### config.mk
export PLATFORM = asap7
export DESIGN_NAME = cam_cmp_lutram_multi
export DESIGN_NICKNAME = d
export VERILOG_FILES = /design/src/rtl/cam_cmp_lutram_multi.sv
export SDC_FILE = /design/constraint.sdc
export NUM_CORES = 2
export LEC_CHECK = 0
export ABC_CLOCK_PERIOD_IN_PS = 1310
export BUFFER_PORTS_ARGS = -buffer_cell BUFx2_ASAP7_75t_R
export CAP_MARGIN = 20
export CORE_MARGIN = 1.2
export CORE_UTILIZATION = 55
export CORNER = TC
export CTS_CLUSTER_DIAMETER = 15
export DETAILED_ROUTE_END_ITERATION = 10
export GPL_TIMING_DRIVEN = 0
export PLACE_DENSITY_LB_ADDON = 0.3
export SLEW_MARGIN = 15
export SYNTH_ARGS = -nofsm -noshare
export SYNTH_HDL_FRONTEND = slang
export SYNTH_SLANG_ARGS = --single-unit
### constraint.sdc
# times in ps, capacitances in fF
create_clock -name clk -period 1310 [get_ports clk]
set_input_delay 262 -clock clk [delete_from_list [all_inputs] [get_ports clk]]
set_output_delay 262 -clock clk [all_outputs]
set_load 1 [all_outputs]
### src/rtl/cam_cmp_lutram_multi.sv
// Multi-entry LUTRAM compare CAM: one 32xENTRIES column-set per 5-bit key slice,
// single-cycle lookup, handshaked WRITE/INVALIDATE/FLUSH via a small update FSM.
module cam_cmp_lutram_multi #(
   parameter int unsigned  KEY_W   = 20,
   parameter int unsigned  ENTRIES = 8,
   localparam int unsigned IDX_W   = $clog2(ENTRIES)
) (
   input  logic               clk,
   input  logic               rst_n,
   input  logic               req_valid_i,
   output logic               req_ready_o,
   input  logic [1:0]         req_op_i,
   input  logic [IDX_W-1:0]   req_idx_i,
   input  logic [KEY_W-1:0]   req_key_i,
   input  logic [KEY_W-1:0]   cmp_key_i,
   output logic [ENTRIES-1:0] hit_o,
   output logic               hit_any_o,
   output logic [IDX_W-1:0]   hit_idx_o,
   output logic               multi_hit_o,
   output logic [ENTRIES-1:0] valid_o,
   input  logic [IDX_W-1:0]   rd_idx_i,
   output logic [KEY_W-1:0]   rd_key_o
);

   localparam int unsigned SLICES = (KEY_W + 4) / 5;
   localparam int unsigned PAD_W  = SLICES * 5;
   localparam int unsigned DEPTH  = 32;

   localparam logic [1:0] OP_WRITE = 2'd0;
   localparam logic [1:0] OP_INV   = 2'd1;
   localparam logic [1:0] OP_FLUSH = 2'd2;
   localparam logic [4:0] CNT_LAST = 5'(DEPTH - 1);

   typedef enum logic [1:0] {S_IDLE, S_CLEAR, S_SET, S_FLUSH} state_e;

   state_e                         state_q;
   logic [4:0]                     cnt_q;
   logic                           ready_q;
   logic                           set_pend_q;
   logic [IDX_W-1:0]               idx_q;
   logic [KEY_W-1:0]               old_key_q;
   logic [ENTRIES-1:0]             valid_q;
   logic [ENTRIES-1:0][KEY_W-1:0]  key_q;

   logic                           flush_we_c;
   logic                           bit_we_c;
   logic                           bit_val_c;
   logic [PAD_W-1:0]               waddr_pad_c;
   logic [PAD_W-1:0]               cmp_pad_c;
   logic [ENTRIES-1:0]             col_c [SLICES];
   logic [ENTRIES-1:0]             hit_c;
   logic [IDX_W-1:0]               hit_idx_c;

   // Update FSM; valid drops at accept so a half-updated entry never reports a hit
   always_ff @(posedge clk or negedge rst_n) begin
      if (!rst_n) begin
         state_q    <= S_FLUSH;
         cnt_q      <= '0;
         ready_q    <= 1'b0;
         set_pend_q <= 1'b0;
         idx_q      <= '0;
         old_key_q  <= '0;
         valid_q    <= '0;
         key_q      <= '0;
      end else begin
         case (state_q)
            S_IDLE: begin
               if (req_valid_i && ready_q) begin
                  case (req_op_i)
                     OP_WRITE: begin
                        valid_q[req_idx_i] <= 1'b0;
                        old_key_q          <= key_q[req_idx_i];
                        key_q[req_idx_i]   <= req_key_i;
                        idx_q              <= req_idx_i;
                        set_pend_q         <= 1'b1;
                        ready_q            <= 1'b0;
                        state_q            <= S_CLEAR;
                     end
                     OP_INV: begin
                        valid_q[req_idx_i] <= 1'b0;
                        old_key_q          <= key_q[req_idx_i];
                        idx_q              <= req_idx_i;
                        set_pend_q         <= 1'b0;
                        ready_q            <= 1'b0;
                        state_q            <= S_CLEAR;
                     end
                     OP_FLUSH: begin
                        valid_q <= '0;
                        cnt_q   <= '0;
                        ready_q <= 1'b0;
                        state_q <= S_FLUSH;
                     end
                     default: ;
                  endcase
               end
            end
            S_CLEAR: begin
               if (set_pend_q) begin
                  state_q <= S_SET;
               end else begin
                  ready_q <= 1'b1;
                  state_q <= S_IDLE;
               end
            end
            S_SET: begin
               valid_q[idx_q] <= 1'b1;
               ready_q        <= 1'b1;
               state_q        <= S_IDLE;
            end
            S_FLUSH: begin
               cnt_q <= cnt_q + 5'd1;
               if (cnt_q == CNT_LAST) begin
                  ready_q <= 1'b1;
                  state_q <= S_IDLE;
               end
            end
            default: state_q <= S_FLUSH;
         endcase
      end
   end

   // RAM write controls: CLEAR zeroes the old key's bit, SET raises the new key's bit
   always_comb begin
      flush_we_c  = (state_q == S_FLUSH);
      bit_we_c    = (state_q == S_CLEAR) || (state_q == S_SET);
      bit_val_c   = (state_q == S_SET);
      waddr_pad_c = (state_q == S_SET) ? PAD_W'(key_q[idx_q]) : PAD_W'(old_key_q);
   end

   assign cmp_pad_c = PAD_W'(cmp_key_i);

   genvar s;
   for (s = 0; s < SLICES; s++) begin : g_slice
      logic [ENTRIES-1:0] mem [DEPTH];
      logic [4:0]         waddr;
      logic [4:0]         raddr;

      assign waddr = waddr_pad_c[s*5 +: 5];
      assign raddr = cmp_pad_c[s*5 +: 5];

      always_ff @(posedge clk) begin
         if (flush_we_c) begin
            mem[cnt_q] <= '0;
         end else if (bit_we_c) begin
            mem[waddr][idx_q] <= bit_val_c;
         end
      end

      assign col_c[s] = mem[raddr];
   end

   always_comb begin
      hit_c = valid_q;
      for (int unsigned i = 0; i < SLICES; i++) begin
         hit_c = hit_c & col_c[i];
      end
   end

   // Lowest set index wins
   always_comb begin
      hit_idx_c = '0;
      for (int e = int'(ENTRIES) - 1; e >= 0; e--) begin
         if (hit_c[e]) hit_idx_c = IDX_W'(e);
      end
   end

   assign hit_o       = hit_c;
   assign hit_any_o   = |hit_c;
   assign hit_idx_o   = hit_idx_c;
   assign multi_hit_o = |(hit_c & (hit_c - ENTRIES'(1)));
   assign valid_o     = valid_q;
   assign req_ready_o = ready_q;
   assign rd_key_o    = key_q[rd_idx_i];

endmodule
==> reports/metrics.yaml <==
run_status:
  status: "finished clean"
die:
  row_count: 157
  die_w_um: 45.2
  start_util_pct: 55.7
  die-area_um2: 2040
  core-area_um2: 1810
  chipHeight_um: 45.2
  pin_count: 93
synthesis:
  synthSimpleGateAreaFrac_pct: 29.7
  synth-xor-area-share_pct: 0
  synth_comb_area_leader: "simple AND/OR/NAND/NOR gates"
  yosysSeqAreaShare_pct: 37.1
  synthCells: 8055
  synth_commonest_cells: "DFFHQNx1 (1,024), NAND2x1 (781), AND3x1 (663)"
  syn_avg_cell_area_um2: 0.125
  synthAdderAreaFrac_pct: 0
  synth.ff_latch_count: 1224
  yosys-top-cells-area: "DFFHQNx1 (30%), DFFASRHQNx1 (7.5%), NAND2x1 (6.8%), AND3x1 (5.8%), AO21x1 (5.4%)"
  synth_most_common_cell: "DFFHQNx1"
  syn_area_um2: 1010
  synthArstFlopShare_pct: 16.3
  yosysTopAreaCell: "DFFHQNx1"
  synth_compound_area_share_pct: 25.2
  synth_cell_types: 46
  synthFlopType: "DFFHQNx1"
  yosysWarnings: 1
  yosys.area.top_type_share_pct: 29.6
finish:
  area_growth_syn_to_layout_pct: 6.58
  nets: 8459
  antenna_cells: 0
  drive_gt1_share_pct: 32.2
power:
  swShare_pct: 23.2
  ir_worst_vdd_uv: 1820
  p_leak_nw: 1090
  seqPwrFrac_pct: 47.1
  powerDensity_nw_per_um2: 2130
  total_power_w: 0.00228
  internal_power_w: 0.00175
  p_comb_share_pct: 6.4
  switchingPower_w: 0.000530
  pwr-share-clk_pct: 46.5
global_route:
  use_m3_pct: 41.0
  grt_util_m2_pct: 41.6
  m4_usage_pct: 9.59
  grt_pass1_wl_um: 49600
  grt.total_usage_pct: 20.6
  gr-max-usage-layer: "M2"
  grt_max_degree: 87
  first_global_vias: 70629
  gr-total-overflow: 0
routing:
  wl_m3_um: 17200
  ant_nets: 0
  vias: 85583
  m4_wirelength_um: 6690
  avgViaCountPerCell: 9.66
  drtIter0Drc: 2398
  drc: 0
  m2Wirelength_um: 10300
  wirelength_um: 37000
  wl_per_cell_um: 4.18
  first_pass_iters: 6
cts:
  cts.path.max_buffers: 3
  cts.sinks: 1224
  root_buffer: "BUFx16f"
  holdBufCountCts: 0
  cts_setup_buffers: 0
  clkLatencyLatePin_ps: 105
  ctsResizeCount: 0
  numCtsBuffers: 69
  tritoncts: "done"
  clk_pin_slew_ps: 18
  htreeDepth: 3
sta:
  timing.setup.tns_ps: 0
  hold_viol_final: 0
  clock.fmax_mhz: 983
  period_minus_slack_ps: 1017
  fin_crit_sh_pct: 77.7
  setup_violations: 0
  finalClockSkew_ps: 14.6
  slew_headroom_pct: 42.8
  rsz0062_at_grt: "false"
  drv_slew: 0
  tightest_slew_ps: 183
critical_path:
  worstSetupEndpointType: "output port"
  arrival_ps: 755
  r2r_start: "idx_q[0]"
  critical_path_required_ps: 1048
  start_kind: "primary input"
  crit_fanout: 10
  critPathKind: "primary input to output port"
  crit_path_start: "cmp_key_i[1]"
flow_run:
  drv_cap: 0
placement:
  portBuffers: 81
  dpl.hpwl_um: 27600
  place.gp.congestion: 0.739
min_path:
  worstHoldPathType: "flop to flop"
  hp-start: "old_key_q[9]"
-- routing by layer --
| metal | share of wire (%) | vias to the layer above |
|---|---|---|
| M7 | 0.032 | - |
| M6 | 0.18 | 12 |
| M5 | 7.6 | 98 |
| M4 | 18 | 1544 |
| M3 | 46 | 9918 |
| M2 | 28 | 45813 |
| M1 | - | 28198 |
-- logic make-up (layout without fill, tap and decap cells) --
family | count (synthesis) | after routing
AND/OR/NAND/NOR | 3377 | 3377
other | 1 | 200
flip-flops | 1224 | 1224
AO/OA/AOI/OAI | 2273 | 2273
buffers and inverters | 1180 | 1390
-- final timing paths --
kind                                         end  slack, ps  depth (start not counted)
setup reg to reg           g_slice[0].mem[28][3]        744                         13
setup / recovery                     multi_hit_o        293                         13
min in group asynchronous              key_q[14]        163                          1
hold / removal                      old_key_q[9]         58                          1
max in group asynchronous              key_q[61]        946                          3
hold reg to reg                     old_key_q[9]         58                          1
-- worst max-delay path: stages --
cell and delay [ps]:
BUFx2 19, BUFx2 38, NOR2x1 56, BUFx2 55
AO33x2 56, OA211x2 33, OR4x1 42, AND4x1 34
AND2x4 26, AO222x2 40, AO221x1 31, AO221x1 30
BUFx2 20
-- flip-flops by register name (all words and copies together), names as in the netlist --
signal       count
idx_q            3
req_ready_o      1
valid_o          8
state_q          2
g_slice.mem   1024
cnt_q            5
key_q          160
set_pend_q       1
old_key_q       20
-- layout make-up --
type                            count  area [um^2]
Buffer                            774         62.0
Clock buffer                      100         35.8
Clock inverter                     27         3.48
Fill cell                        9466          736
Inverter                          406         17.9
Multi-Input combinational cell   5650          554
Sequential cell                  1224          374
Tap cell                          393         11.5
Tie cell                          200         8.75
Timing Repair Buffer               83         6.88
-- placed cells by master (no fill, tap or decap), types with 12 or more instances in the layout --
cell / instances
AND2x2: 604
AND3x1: 663
AND3x2: 16
AND4x1: 52
AND5x1: 23
AO21x1: 625
AO221x1: 15
AO222x2: 33
AO33x2: 26
AOI211x1: 13
AOI21x1: 359
AOI22x1: 18
BUFx2: 654
BUFx24: 69
BUFx3: 148
BUFx4: 16
BUFx4f: 24
BUFx6f: 20
DFFASRHQNx1: 200
DFFHQNx1: 1024
INVx1: 397
NAND2x1: 781
NOR2x1: 255
OA211x2: 352
OA21x2: 203
OA22x2: 104
OAI21x1: 436
OAI22x1: 56
OR2x2: 369
OR3x1: 511
OR4x1: 76
OR5x1: 12
TIEHIx1: 200
-- stage by stage --
step	utilization [%]	cells	area, um^2	setup slack, ps	hold WS (ps)
4_1_cts	59.3	8857	1070	307	58.2
3_3_place_gp	57.1	8728	1030	309	58.1
2_1_floorplan	-	8254	1020	441	55.9
5_1_grt	59.3	8857	1070	291	60.4
3_5_place_dp	57.2	8730	1030	308	58.5
6_report	59.3	8857	1070	293	58.3
-- power groups by stage --
stage / logic (W) / registers [W] / clock network (W)
floorplan: 0.0000978 / 0.00111 / 0
global placement: 0.000138 / 0.00111 / 0
detailed placement: 0.000139 / 0.00111 / 0
CTS: 0.000140 / 0.00108 / 0.00105
global route: 0.000146 / 0.00107 / 0.00108
finish: 0.000146 / 0.00108 / 0.00106
No activity file was read; power rests on OpenSTA's default activity.
